[config.mk]
export PLATFORM = ihp-sg13g2
export DESIGN_NAME = uart_rx
export DESIGN_NICKNAME = d
export VERILOG_FILES = /design/src/rtl/uart_rx.sv
export SDC_FILE = /design/constraint.sdc
export NUM_CORES = 1
export LEC_CHECK = 0
export BUFFER_PORTS_ARGS = -buffer_cell sg13g2_buf_2
export CAP_MARGIN = 20
export CORE_MARGIN = 24
export CORE_UTILIZATION = 58
export DETAILED_ROUTE_END_ITERATION = 7
export HOLD_SLACK_MARGIN = 0.02
export PLACE_DENSITY_LB_ADDON = 0.15
export SLEW_MARGIN = 5
export SYNTH_ARGS = -nofsm -noshare
export SYNTH_HDL_FRONTEND = slang
export SYNTH_SLANG_ARGS = --single-unit
[constraint.sdc]
create_clock -name clk_125MHz -period 1.48 [get_ports clk_125MHz]
set_clock_uncertainty 0.1 [all_clocks]
set_input_delay 0.296 -clock clk_125MHz [delete_from_list [all_inputs] [get_ports clk_125MHz]]
set_output_delay 0.296 -clock clk_125MHz [all_outputs]
set_load 0.02 [all_outputs]
[src/rtl/uart_rx.sv]
// uart_rx: 8N1 UART receiver with mid-bit sampling and a valid/ack byte holding register.
//
// State table:
//   state   | meaning
//   IDLE    | line idle, waiting for a falling edge on rx_s
//   START   | counting to the middle of the start bit to confirm it
//   DATA    | sampling 8 data bits, LSB first, one per bit period
//   STOP    | sampling the stop bit; high completes the byte, low is a framing error
//   BREAK   | line held low after a framing error; wait for it to return high
//
// Ports:
//   clk_125MHz  in   system clock, the only clock
//   rst         in   asynchronous active-high reset
//   rx          in   serial line (asynchronous, idles high)
//   rx_d        out  received byte, valid while rx_valid is high
//   rx_valid    out  byte available, held until rx_ack
//   rx_ack      in   consumer accepts the byte (only effective while rx_valid)
//   frame_err   out  one-cycle pulse when the stop bit is sampled low
//   overrun     out  one-cycle pulse when a byte completes while the previous one is unacknowledged
//   busy        out  high whenever the receiver is not in IDLE
module uart_rx #(
  parameter int CLK_PER_BIT = 1086,
  parameter int HALF_BIT    = CLK_PER_BIT / 2
) (
  input  logic       clk_125MHz,
  input  logic       rst,
  input  logic       rx,
  output logic [7:0] rx_d,
  output logic       rx_valid,
  input  logic       rx_ack,
  output logic       frame_err,
  output logic       overrun,
  output logic       busy
);

  typedef enum logic [2:0] {
    S_IDLE,
    S_START,
    S_DATA,
    S_STOP,
    S_BREAK
  } state_t;

  localparam logic [15:0] HALF_LIM = 16'(HALF_BIT - 1);
  localparam logic [15:0] BIT_LIM  = 16'(CLK_PER_BIT - 1);

  logic        rx_meta_q, rx_s_q;
  state_t      state_q, state_d;
  logic [15:0] cnt_q, cnt_d;
  logic [2:0]  bit_idx_q, bit_idx_d;
  logic [7:0]  shift_q, shift_d;
  logic [7:0]  data_q, data_d;
  logic        valid_q, valid_d;
  logic        frame_err_q, frame_err_d;
  logic        overrun_q, overrun_d;
  logic        byte_done;

  // Two-flop synchronizer; resets to the idle (high) line level so a reset
  // never looks like a start edge.
  always_ff @(posedge clk_125MHz or posedge rst) begin
    if (rst) begin
      rx_meta_q <= 1'b1;
      rx_s_q    <= 1'b1;
    end else begin
      rx_meta_q <= rx;
      rx_s_q    <= rx_meta_q;
    end
  end

  always_ff @(posedge clk_125MHz or posedge rst) begin
    if (rst) begin
      state_q <= S_IDLE;
    end else begin
      state_q <= state_d;
    end
  end

  always_ff @(posedge clk_125MHz or posedge rst) begin
    if (rst) begin
      cnt_q       <= '0;
      bit_idx_q   <= '0;
      shift_q     <= '0;
      data_q      <= '0;
      valid_q     <= 1'b0;
      frame_err_q <= 1'b0;
      overrun_q   <= 1'b0;
    end else begin
      cnt_q       <= cnt_d;
      bit_idx_q   <= bit_idx_d;
      shift_q     <= shift_d;
      data_q      <= data_d;
      valid_q     <= valid_d;
      frame_err_q <= frame_err_d;
      overrun_q   <= overrun_d;
    end
  end

  always_comb begin
    state_d     = state_q;
    cnt_d       = cnt_q + 16'd1;
    bit_idx_d   = bit_idx_q;
    shift_d     = shift_q;
    data_d      = data_q;
    valid_d     = valid_q;
    frame_err_d = 1'b0;
    overrun_d   = 1'b0;
    byte_done   = 1'b0;

    case (state_q)
      S_IDLE: begin
        cnt_d = '0;
        if (!rx_s_q) state_d = S_START;
      end
      S_START: begin
        if (cnt_q == HALF_LIM) begin
          cnt_d = '0;
          if (!rx_s_q) begin
            state_d   = S_DATA;
            bit_idx_d = '0;
          end else begin
            // start bit gone by mid-bit: treat as a glitch
            state_d = S_IDLE;
          end
        end
      end
      S_DATA: begin
        if (cnt_q == BIT_LIM) begin
          cnt_d     = '0;
          shift_d   = {rx_s_q, shift_q[7:1]};
          bit_idx_d = bit_idx_q + 3'd1;
          if (bit_idx_q == 3'd7) state_d = S_STOP;
        end
      end
      S_STOP: begin
        if (cnt_q == BIT_LIM) begin
          cnt_d = '0;
          if (rx_s_q) begin
            byte_done = 1'b1;
            state_d   = S_IDLE;
          end else begin
            frame_err_d = 1'b1;
            state_d     = S_BREAK;
          end
        end
      end
      S_BREAK: begin
        // a held-low line must not decode as a stream of 0x00 frames
        cnt_d = '0;
        if (rx_s_q) state_d = S_IDLE;
      end
      default: begin
        cnt_d   = '0;
        state_d = S_IDLE;
      end
    endcase

    // An ack in the completion cycle frees the register for the new byte.
    if (byte_done) begin
      if (!valid_q || rx_ack) begin
        data_d  = shift_q;
        valid_d = 1'b1;
      end else begin
        overrun_d = 1'b1;
      end
    end else if (rx_ack && valid_q) begin
      valid_d = 1'b0;
    end
  end

  assign rx_d      = data_q;
  assign rx_valid  = valid_q;
  assign frame_err = frame_err_q;
  assign overrun   = overrun_q;
  assign busy      = (state_q != S_IDLE);

endmodule

==> Flow_metrics.wiki, run 1 <==
{| class="wikitable"
! Metric !! Value
|-
| Unique cell type count in the Yosys netlist || 30
|-
| 1st-pass router iterations || 4
|-
| Fin nets || between 200 and 250
|-
| Hold_sp || rx
|-
| Delay contributed by the slowest stage of the critical path || approximately 0.34 ns
|-
| Final critical-path required period || 1.35 ns
|-
| Number of hold-repair buffers added at the cts stage || 0
|-
| Count of placed standard cells in the final layout, fillers left out || 224
|-
| Measured slew at the worst slew-check pin || 0.310 ns
|-
| Share of the cycle needed by the critical path after routing || 91.0%
|-
| Number of I/O pins || 16
|-
| Fraction of synthesized area in multiplexers || 7.96%
|-
| Final setup violating endpoints || 0
|-
| Vias/cell || around 6.2
|-
| Areal power density over the cells || about 580 mW/mm^2
|-
| Starting utilization of the core area || roughly three fifths
|-
| Leakage power of the design || 147 nW
|-
| Flip-flop and latch area || 0.00211 sq mm
|-
| Floorplan core area || 0.00599 sq mm
|-
| Startpoint kind of the worst setup timing path || register
|-
| Crit-path cells || or4_1 > nor3_2 > and4_1 > mux2_1
|-
| Post-CTS Setup Inserts || 0
|-
| Syn nets || 187
|-
| Antenna violations before repair || 0
|-
| Sink count of the clock tree || 43
|-
| Share of cells above drive strength 1 || between 10 and 15%
|-
| Clock latency on the worst-skew pair || 0.23 ns
|-
| Result of the run || complete, no violations
|-
| Area share of the largest cell type after synthesis || 57.8%
|-
| Sequential share of the synthesized area || around 58%
|-
| Antenna viol nets, final || 0
|-
| CP max FO || 8
|-
| Gate Count Post-Synth || 183
|-
| Total grt overflow || 0
|-
| Dominant combinational cell family by area after synthesis || simple AND/OR/NAND/NOR gates
|-
| Vias in the first global route || 1,430
|-
| Final Routed Wirelength || approximately 5.3 mm
|-
| GPL Wtd Cong || 0.502
|-
| Highest clock rate || 0.743 GHz
|-
| Average instance area after synthesis || 19.9 sq um
|-
| Maximum capacitance violations || 0
|-
| Largest buffer count on any clock path || 2
|-
| Max_slew headroom || 87.7%
|-
| Placed instance count || 210
|-
| Synthesized-area fraction occupied by ao, oa, aoi and oai cells || 4.13%
|-
| Post-synthesis instance area || 0.00365 sq mm
|-
| Critical register-to-register path startpoint || cnt_q[6]$_DFF_PP0_
|-
| Multi-input gate area || 0.00141 sq mm
|-
| Clock root cell || buf_4
|-
| Number of slew-limit violations in the final report || 0
|-
| Aggregate negative setup slack || 0 ns
|-
| First-pass GRT wire length || 8.62 mm
|-
| CTS clk-pin slew, worst paths || 0.04 ns
|-
| Crit path launch || cnt_q[6]$_DFF_PP0_
|-
| Flops & latches, synth || 43
|-
| Filler cell count in the final layout || 277
|-
| Capturing element type of the critical path || register
|-
| # diodes || 0
|-
| Setup repair after global routing missed its margin || false
|-
| Total number of tap cells || 0
|-
| Average wire per cell in the routed design || 23.4 um
|-
| Overall die height || between 100 and 150 um
|-
| Count of H-tree levels built during CTS || 3
|-
| Hold Fails Final Rpt || 0
|-
| Pins over their fanout limit || 0
|-
| Tightest Hold Check Type || in2reg
|-
| Cell type with the largest total area after synthesis || dfrbpq_1
|-
| TritonCTS buffer count || 9
|-
| Total via count after detailed routing || 1,379
|-
| Horizontal extent of the die || 127 um
|-
| Core Rows || 20
|-
| Setup CP Type || reg2reg
|-
| Port bufs || 15
|-
| Simple-gate share of the synthesized area || 20.5%
|-
| Maximum number of pins on one net before global-route repair || 9
|-
| Clock tree from TritonCTS || done
|-
| Critical Path AT || about 1.4 ns
|-
| Warning count from the yosys run || 1
|-
| Xor-xnor portion of the synthesized cell area || 5.97%
|-
| Full die area || 0.0162 sq mm
|-
| Final HPWL DP || 4.06 mm
|-
| Maximum vdd drop || 0.00250 V
|-
| GRT Resource Usage Total || 4.85%
|-
| Required time worst endpoint || around 1.5 ns
|-
| Number of gates given a new drive strength after cts || 0
|-
| Leading cell types by total area after synthesis || dfrbpq_1 58%, mux2_1 8.0%, nor2_1 4.8%
|-
| Layout area overhead || 9.66%
|-
| 1st-iter DRT viols || 60
|-
| Slowest cell on the critical path || and4_1
|-
| DRC || 0
|}
layer usage:
layer / track usage [%] / vias up / wire [um]
Metal1: - / 738 / -
Metal2: 12.4 / 623 / 2860
Metal3: 7.54 / 18 / 2290
Metal4: 0 / 0 / 94
Metal5: 0 / - / 0
cell usage after synthesis:
master    instances
dfrbpq_1         43
nor2_1           24
mux2_1           16
nand3_1          13
inv_1             9
nand2_1           9
xor2_1            9
o21ai_1           7
xnor2_1           6
nand2b_1          5
nand4_1           5
a21oi_1           4
and2_1            4
nor3_1            4
and3_1            3
nor3_2            3
a21o_1            2
buf_4             2
buf_8             2
nor4_1            2
or4_1             2
a21oi_2           1
a22oi_1           1
and4_1            1
buf_1             1
nand3b_1          1
nor2b_1           1
nor4_2            1
or2_1             1
or3_1             1
state kept, by name, summed over array words and instances, names as in the netlist:
signal and cells:
rx_valid 1, shift_q 8, state_q 3, cnt_q 16
rx_s_q 1, rx_meta_q 1, bit_idx_q 3, rx_d 8
overrun 1, frame_err 1
kinds of logic (layout without fill, tap and decap cells):
logic type,after synthesis,count (layout)
simple gates,80,80
mux,16,16
compound gates,15,15
flops,43,43
xor+xnor,15,15
buf+inv,14,55
final timing paths:
| check | endpoint | slack, ns | cells past startpoint |
|---|---|---|---|
| min in group asynchronous | cnt_q[9]$_DFF_PP0_ | 0.34 | 2 |
| min | rx_meta_q$_DFF_PP1_ | 0.08 | 2 |
| max in group asynchronous | cnt_q[8]$_DFF_PP0_ | 0.66 | 3 |
| max | rx_d[0]$_DFFE_PP0P_ | 0.13 | 4 |
| min reg2reg | rx_s_q$_DFF_PP1_ | 0.11 | 0 |
| max reg2reg | rx_d[0]$_DFFE_PP0P_ | 0.13 | 4 |
report_power, final:
| group | switching [mW] | internal, mW |
|---|---|---|
| registers | 0.0384 | 1.63 |
| clock network | 0.250 | 0.233 |
| logic | 0.121 | 0.0648 |
metrics by stage:
| step | hold WS, ns | power (mW) | cell area, sq um | util, % | setup slack [ns] |
|---|---|---|---|---|---|
| after floorplan | 0.0836 | 1.81 | 3650 | - | 0.126 |
| after global placement | 0.0903 | 1.86 | 3840 | 64.1 | 0.178 |
| after detailed placement | 0.0996 | 1.87 | 3840 | 64.1 | 0.148 |
| after CTS | 0.0727 | 2.35 | 4000 | 66.8 | 0.129 |
| after global routing | 0.0580 | 2.41 | 4000 | 66.8 | 0.00857 |
| final | 0.0790 | 2.34 | 4000 | 66.8 | 0.134 |
cell type report:
type                    count  area share (%)
flip-flops and latches     43            52.7
multi-input cells         126            35.2
repair buffers             32            6.95
clock buffers               9            3.27
inverters                   9            1.23
clock inverters             5           0.681
cells in the final DEF, fill, tap and decap left out, drive strengths merged:
cell type | Yosys | final
nor2 | 24 | 24
or3 | 1 | 1
a21o | 2 | 2
inv | 9 | 14
a22oi | 1 | 1
nor3 | 7 | 7
nor4 | 3 | 3
o21ai | 7 | 7
or4 | 2 | 2
and3 | 3 | 3
nand2 | 9 | 9
xor2 | 9 | 9
or2 | 1 | 1
nand3 | 13 | 13
and2 | 4 | 4
nand3b | 1 | 1
xnor2 | 6 | 6
buf | 5 | 41
dfrbpq | 43 | 43
nand2b | 5 | 5
and4 | 1 | 1
nor2b | 1 | 1
a21oi | 5 | 5
mux2 | 16 | 16
nand4 | 5 | 5
critical path, delay by kind of cell (launching register included):
family / cells / cell delay [ns]
AND/OR/NAND/NOR: 3 / 0.70
multiplexers: 1 / 0.22
flip-flops: 1 / 0.21
(Power assumes the default switching activity.)
==> run 2: changes to the inputs <==
--- a/config.mk
+++ b/config.mk
@@ -5,6 +5,7 @@
 export SDC_FILE = /design/constraint.sdc
 export NUM_CORES = 1
 export LEC_CHECK = 0
+export ABC_AREA = 1
 export BUFFER_PORTS_ARGS = -buffer_cell sg13g2_buf_2
 export CAP_MARGIN = 20
 export CORE_MARGIN = 24
==> Flow_metrics.wiki, run 2 <==
{| class="wikitable"
! Metric !! Value
|-
| GRT Resource Usage Total || 5.04%
|-
| Fraction of power spent switching nets || 21.9%
|-
| Highest-count cells in the layout ignoring fill and taps || 39 x inv_1, 39 x dfrbpq_1, 27 x nand2_1
|-
| Setup repair after global routing missed its margin || true
|-
| Max FFs per register || 16
|-
| Clock latency on the worst-skew pair || about 0.22 ns
|-
| Antenna violations before repair || 0
|-
| Final HPWL DP || ~4.2 mm
|-
| 1st-iter DRT viols || 121
|-
| Metal4 Usage GRT || less than 1%
|-
| Final hold slack || 0.0805 ns
|-
| Full die area || 0.0158 sq mm
|-
| Total grt overflow || 0
|-
| Cell family with most CP delay || simple AND/OR/NAND/NOR gates
|-
| Commonest cells in the netlist || 43 x dfrbpq_1, 34 x inv_1, 29 x nand2_1
|-
| Floorplan core area || 0.00555 sq mm
|-
| Post-synthesis instance area || 0.00350 sq mm
|-
| Aggregate negative setup slack || 0 ns
|-
| Crit-path cells || nand2_2 > nor2b_2 > nand4_1 > nor3_2 > nand4_1 > nor3_2 > nand2_2 > nand2_2 > nor2b_2
|-
| Average instance area after synthesis || 16.4 sq um
|-
| Vias/cell || 5.83
|-
| Post-route setup slack || 0.0266 ns
|-
| Average wire per cell in the routed design || approximately 22 um
|-
| Count of H-tree levels built during CTS || 3
|-
| 1st-pass router iterations || 4
|-
| Area share of the largest cell type after synthesis || 60.2%
|-
| CTS clk-pin slew, worst paths || 0.04 ns
|-
| Total number of tap cells || 0
|-
| Pins over their fanout limit || 0
|-
| Cell type with the largest total area after synthesis || dfrbpq_1
|-
| Warning count from the yosys run || 1
|-
| Clock tree from TritonCTS || done
|-
| Leading cell types by total area after synthesis || dfrbpq_1 60%, nand2_1 6.0%, inv_1 5.3%
|-
| Maximum vdd drop || 0.00473 V
|-
| Worst slack after detailed placement || -0.0926 ns
|-
| CP max FO || 4
|-
| Share of the cycle needed by the critical path after routing || 98.2%
|-
| Worst-case register-to-register setup slack || 0.03 ns
|-
| Switching component of the power || 0.573 mW
|-
| First-pass GRT wire length || 8.98 mm
|-
| Share of power burned in the clock network || 18.6%
|-
| Port bufs || 15
|-
| Horizontal extent of the die || 126 um
|-
| GPL Wtd Cong || around 0.47
|-
| Final critical-path required period || 1.45 ns
|-
| Fin nets || between 200 and 300
|-
| Number of I/O pins || 16
|-
| Grt peak-use layer || Metal2
|-
| Highest clock rate || 0.688 GHz
|-
| Tightest Hold Check Type || in2reg
|-
| Sink count of the clock tree || between 40 and 50
|-
| Layout area overhead || 15.6%
|-
| Maximum number of pins on one net before global-route repair || 9
|-
| Number of slew-limit violations in the final report || 0
|-
| Overall die height || 126 um
|-
| Proportion of power drawn by flip-flops and latches || approximately two thirds
|-
| Gate Count Post-Synth || around 210
|-
| Most frequent cell on the critical path || nand2_2
|-
| Areal power density over the cells || 646 mW/mm^2
|-
| Largest buffer count on any clock path || 2
|-
| Slowest cell on the critical path || dfrbpq_2
|-
| Final design area excluding fillers || 0.00405 sq mm
|-
| Sequential share of the synthesized area || 60.2%
|-
| Most used standard cell by instance count after synthesis || dfrbpq_1
|-
| Final setup violating endpoints || 0
|-
| Setup CP Type || reg2reg
|-
| Final Routed Wirelength || 5.83 mm
|-
| Required time worst endpoint || 1.48 ns
|-
| Share of cells above drive strength 1 || 19.8%
|-
| Flops & latches, synth || 43
|-
| Syn nets || roughly 220
|-
| Internal power summed over all cells || 2.04 mW
|-
| Delay contributed by the slowest stage of the critical path || 0.20 ns
|-
| Critical Path AT || approximately 1.5 ns
|-
| DRC || 0
|-
| Post-place instance area || 0.00374 sq mm
|-
| Startpoint kind of the worst setup timing path || register
|-
| Hold Fails Final Rpt || 0
|-
| Largest reg by FF count || cnt_q
|-
| Util after Layout || 72.9%
|-
| Antenna viol nets, final || 0
|-
| Dominant synthesized flop cell || dfrbpq_1
|-
| CP Buf/Inv Count || 0
|-
| Core Rows || 19
|-
| Metal3 track utilization from global routing || 7.64%
|-
| Measured slew at the worst slew-check pin || 0.233 ns
|-
| TritonCTS buffer count || 9
|-
| Max_slew headroom || approximately nine tenths
|-
| Maximum capacitance violations || 0
|-
| Unique cell type count in the Yosys netlist || 24
|-
| # diodes || 0
|-
| Leakage power of the design || 115 nW
|-
| Result of the run || complete, no violations
|-
| Global routing Metal2 resource utilization || 12.9%
|-
| Filler cell count in the final layout || 254
|-
| Total via count after detailed routing || 1,563
|-
| Clock root cell || buf_4
|-
| Capturing element type of the critical path || register
|-
| Vias in the first global route || 1,557
|-
| Part of the power in combinational logic || 16.1%
|-
| Starting utilization of the core area || 63.1%
|}
run 2: changes by cell type after synthesis, moves of 3 or more:
| cell | previous run | this run |
|---|---|---|
| inv_1 | 9 | 34 |
| nand2_1 | 9 | 29 |
| mux2_1 | 16 | 2 |
| o21ai_1 | 7 | 19 |
| nor3_1 | 4 | 13 |
| xor2_1 | 9 | 0 |
| nand3_1 | 13 | 7 |
| a21oi_1 | 4 | 9 |
| nand2_2 | 0 | 5 |
| xnor2_1 | 6 | 1 |
| nor2b_1 | 1 | 5 |
| and3_1 | 3 | 0 |
run 2: repair_timing:
item	4_1_cts	5_1_grt
endpoints found under the setup margin	7	21
resized for setup	1	11
pin swaps	1	8
hold buffers	0	0
setup buffers	0	12
run 2: cells by family after synthesis:
group	count (synthesis)	synth area share [%]
mux	2	1.04
buf+inv	37	6.12
xor+xnor	1	0.415
compound gates	29	7.62
simple gates	101	24.6
flops	43	60.2
run 2: final timing paths:
kind,endpoint,cells after the start,start
min reg2reg,rx_s_q$_DFF_PP1_,0,rx_meta_q$_DFF_PP1_
min,rx_meta_q$_DFF_PP1_,2,rx
max,cnt_q[15]$_DFF_PP0_,9,cnt_q[3]$_DFF_PP0_
min in group asynchronous,overrun$_DFF_PP0_,2,rst
max reg2reg,cnt_q[15]$_DFF_PP0_,9,cnt_q[3]$_DFF_PP0_
max in group asynchronous,shift_q[7]$_DFFE_PP0P_,4,rst
run 2: power groups by stage:
stage	Sequential (mW)	Combinational, mW	Clock, mW
finish	1.71	0.420	0.486
global route	1.71	0.478	0.548
CTS	1.70	0.373	0.497
detailed placement	1.72	0.370	0
global placement	1.72	0.351	0
floorplan	1.71	0.268	0
run 2: routing by layer:
metal | wire length [um] | vias up
Metal1 | - | 818
Metal2 | 3330 | 696
Metal3 | 2210 | 46
Metal4 | 271 | 3
Metal5 | 13 | -
run 2: final cells by class:
class / count / area (sq um) / area share, %
multi-input combinational: 133 / 1220 / 30.1
sequential: 43 / 2110 / 52.2
clock inverter: 5 / 27.2 / 0.673
clock buffer: 9 / 131 / 3.23
inverter: 35 / 192 / 4.75
timing repair buffer: 43 / 363 / 8.97
run 2: through the flow:
stage	std cells	power [mW]
floorplan	213	1.98
global placement	242	2.07
detailed placement	242	2.09
CTS	256	2.57
global route	268	2.73
finish	268	2.61
==> run 3: changes to the inputs <==
--- a/config.mk
+++ b/config.mk
@@ -9,7 +9,7 @@
 export BUFFER_PORTS_ARGS = -buffer_cell sg13g2_buf_2
 export CAP_MARGIN = 20
 export CORE_MARGIN = 24
-export CORE_UTILIZATION = 58
+export CORE_UTILIZATION = 50
 export DETAILED_ROUTE_END_ITERATION = 7
 export HOLD_SLACK_MARGIN = 0.02
 export PLACE_DENSITY_LB_ADDON = 0.15
==> Flow_metrics.wiki, run 3 (same netlist as run 2, synthesis figures left out) <==
{| class="wikitable"
! Metric !! Value
|-
| Number of hold-repair buffers added at the cts stage || 0
|-
| Floorplan core area || between 0.006 and 0.007 sq mm
|-
| Pins over their fanout limit || 0
|-
| Slowest cell on the critical path || dfrbpq_1
|-
| DRC || 0
|-
| Final setup violating endpoints || 0
|-
| Measured slew at the worst slew-check pin || 0.230 ns
|-
| Hold Fails Final Rpt || 0
|-
| GPL Wtd Cong || 0.497
|-
| Maximum vdd drop || 0.0108 V
|-
| Full die area || 0.0173 sq mm
|-
| Tightest Hold Check Type || in2reg
|-
| Worst-case register-to-register setup slack || 0.06 ns
|-
| Count of H-tree levels built during CTS || 3
|-
| Port bufs || 15
|-
| Final critical-path required period || between 1 and 1.5 ns
|-
| Critical register-to-register path endpoint || bit_idx_q[2]$_DFFE_PP0P_
|-
| Proportion of power drawn by flip-flops and latches || 65.4%
|-
| 1st-iter DRT viols || 66
|-
| Fraction of power spent switching nets || approximately 22%
|-
| Crit-path cells || inv_1 > nand4_1 > nor3_1 > a21oi_1 > inv_1 > nand2_2 > o21ai_1 > buf_2 > nand2_2 > buf_1 > o21ai_1
|-
| Average wire per cell in the routed design || 19.8 um
|-
| Vias/cell || roughly 5.6
|-
| Number of slew-limit violations in the final report || 0
|-
| Areal power density over the cells || around 650 mW/mm^2
|-
| Capturing element type of the critical path || register
|-
| Startpoint kind of the worst setup timing path || register
|-
| Setup CP Type || reg2reg
|-
| Antenna viol nets, final || 0
|-
| Delay contributed by the slowest stage of the critical path || ~0.19 ns
|-
| Total via count after detailed routing || between 1,000 and 1,500
|-
| Total grt overflow || 0
|-
| TritonCTS buffer count || 9
|-
| CP max FO || 4
|-
| Largest buffer count on any clock path || 2
|-
| Clock tree from TritonCTS || done
|-
| GRT Resource Usage Total || about 4.2%
|-
| Core Rows || 21
|-
| Leakage power of the design || about 180 nW
|-
| Maximum capacitance violations || 0
|-
| Part of the power in combinational logic || 15.8%
|-
| Maximum number of pins on one net before global-route repair || 9
|-
| Highest-count cells in the layout ignoring fill and taps || 39 x inv_1, 39 x dfrbpq_1, 25 x nand2_1
|-
| Final Routed Wirelength || 5.23 mm
|-
| Max_slew headroom || 90.8%
|-
| Final hold slack || roughly 0.067 ns
|-
| Total number of tap cells || 0
|-
| Final HPWL DP || 3.91 mm
|-
| Util after Layout || 60.6%
|-
| Internal power summed over all cells || about 2.0 mW
|-
| # diodes || 0
|-
| Fin nets || 265
|-
| Clock latency on the worst-skew pair || around 0.23 ns
|-
| Share of power burned in the clock network || 18.8%
|-
| Switching component of the power || 0.566 mW
|-
| Overall die height || roughly 130 um
|-
| Largest reg by FF count || cnt_q
|-
| Clock root cell || buf_4
|-
| Hold_sp || rx
|-
| Critical register-to-register path startpoint || cnt_q[13]$_DFF_PP0_
|-
| Max FFs per register || 16
|-
| Sink count of the clock tree || 43
|-
| Highest clock rate || 0.704 GHz
|-
| Vias in the first global route || 1,461
|-
| Worst-case hold path end point || rx_meta_q$_DFF_PP1_
|-
| Share of cells above drive strength 1 || 20.1%
|-
| Worst Reg-to-Reg Cells || 11
|-
| Number of I/O pins || 16
|-
| Horizontal extent of the die || 132 um
|-
| Layout area overhead || 14.7%
|-
| Hold depth || 2
|-
| Result of the run || complete, no violations
|-
| Critical Path AT || about 1.4 ns
|-
| Share of the cycle needed by the critical path after routing || 96.0%
|-
| Antenna violations before repair || 0
|-
| Required time worst endpoint || 1.48 ns
|-
| CTS clk-pin slew, worst paths || 0.04 ns
|-
| 1st-pass router iterations || 4
|-
| First-pass GRT wire length || just over 8 mm
|-
| Starting utilization of the core area || a little over half
|}
==> run 3: worst max path at each step <==
stage,from,endpoint,slack (ns),depth (start not counted)
after floorplan,cnt_q[0]$_DFF_PP0_,cnt_q[15]$_DFF_PP0_,0.12,9
after global placement,cnt_q[2]$_DFF_PP0_,rx_d[3]$_DFFE_PP0P_,0.04,8
final,cnt_q[13]$_DFF_PP0_,bit_idx_q[2]$_DFFE_PP0P_,0.06,11
after detailed placement,cnt_q[2]$_DFF_PP0_,rx_d[3]$_DFFE_PP0P_,0.02,8
after global routing,cnt_q[13]$_DFF_PP0_,bit_idx_q[1]$_DFFE_PP0P_,-0.07,10
after CTS,cnt_q[2]$_DFF_PP0_,rx_d[3]$_DFFE_PP0P_,-0.001,8
==> run 3: worst max-delay path, delay by kind of cell (launching register included) <==
kind,cells,cell delay (ns)
DFF,1,0.19
buffers and inverters,4,0.34
AOI/OAI and AO/OA,3,0.25
and+or+nand+nor,4,0.41
==> run 3: timing repair <==
| item | in CTS | in global routing |
|---|---|---|
| endpoints found under the setup margin | 1 | 21 |
| gates resized for setup | 0 | 15 |
| pin swaps | 0 | 8 |
| setup buffers | 0 | 10 |
==> run 3: area by class of cell <==
type,instances,area [sq um]
repair buffers,39,343
flip-flops and latches,43,2110
inverters,35,192
clock buffers,9,131
clock inverters,5,27.2
fillers,358,2610
multi-input cells,133,1210
==> run 3: power groups by stage <==
stage / Combinational (mW) / Sequential, mW / Clock [mW]
after floorplan: 0.268 / 1.71 / 0
after global placement: 0.354 / 1.72 / 0
after detailed placement: 0.359 / 1.72 / 0
after CTS: 0.363 / 1.70 / 0.500
after global routing: 0.467 / 1.71 / 0.544
final: 0.410 / 1.70 / 0.489
==> run 3: routing by layer <==
metal   routed length [um]  track usage, %  share of wire (%)  up-vias
Metal5                  12               0               0.23        -
Metal4                 156               0                3.0        2
Metal3                2200            6.43                 42       32
Metal2                2860            11.1                 55      633
Metal1                   -               -                  -      810
==> run 3: per-stage QoR <==
stage | setup TNS [ns] | instances | power (mW) | instance area, sq um | worst slack [ns]
4_1_cts | -0.00106 | 254 | 2.56 | 3890 | -0.00106
3_3_place_gp | 0 | 240 | 2.07 | 3730 | 0.0426
2_1_floorplan | 0 | 213 | 1.98 | 3500 | 0.123
3_5_place_dp | 0 | 240 | 2.08 | 3730 | 0.0170
6_report | 0 | 264 | 2.60 | 4020 | 0.0597
5_1_grt | -0.259 | 264 | 2.72 | 4020 | -0.0677
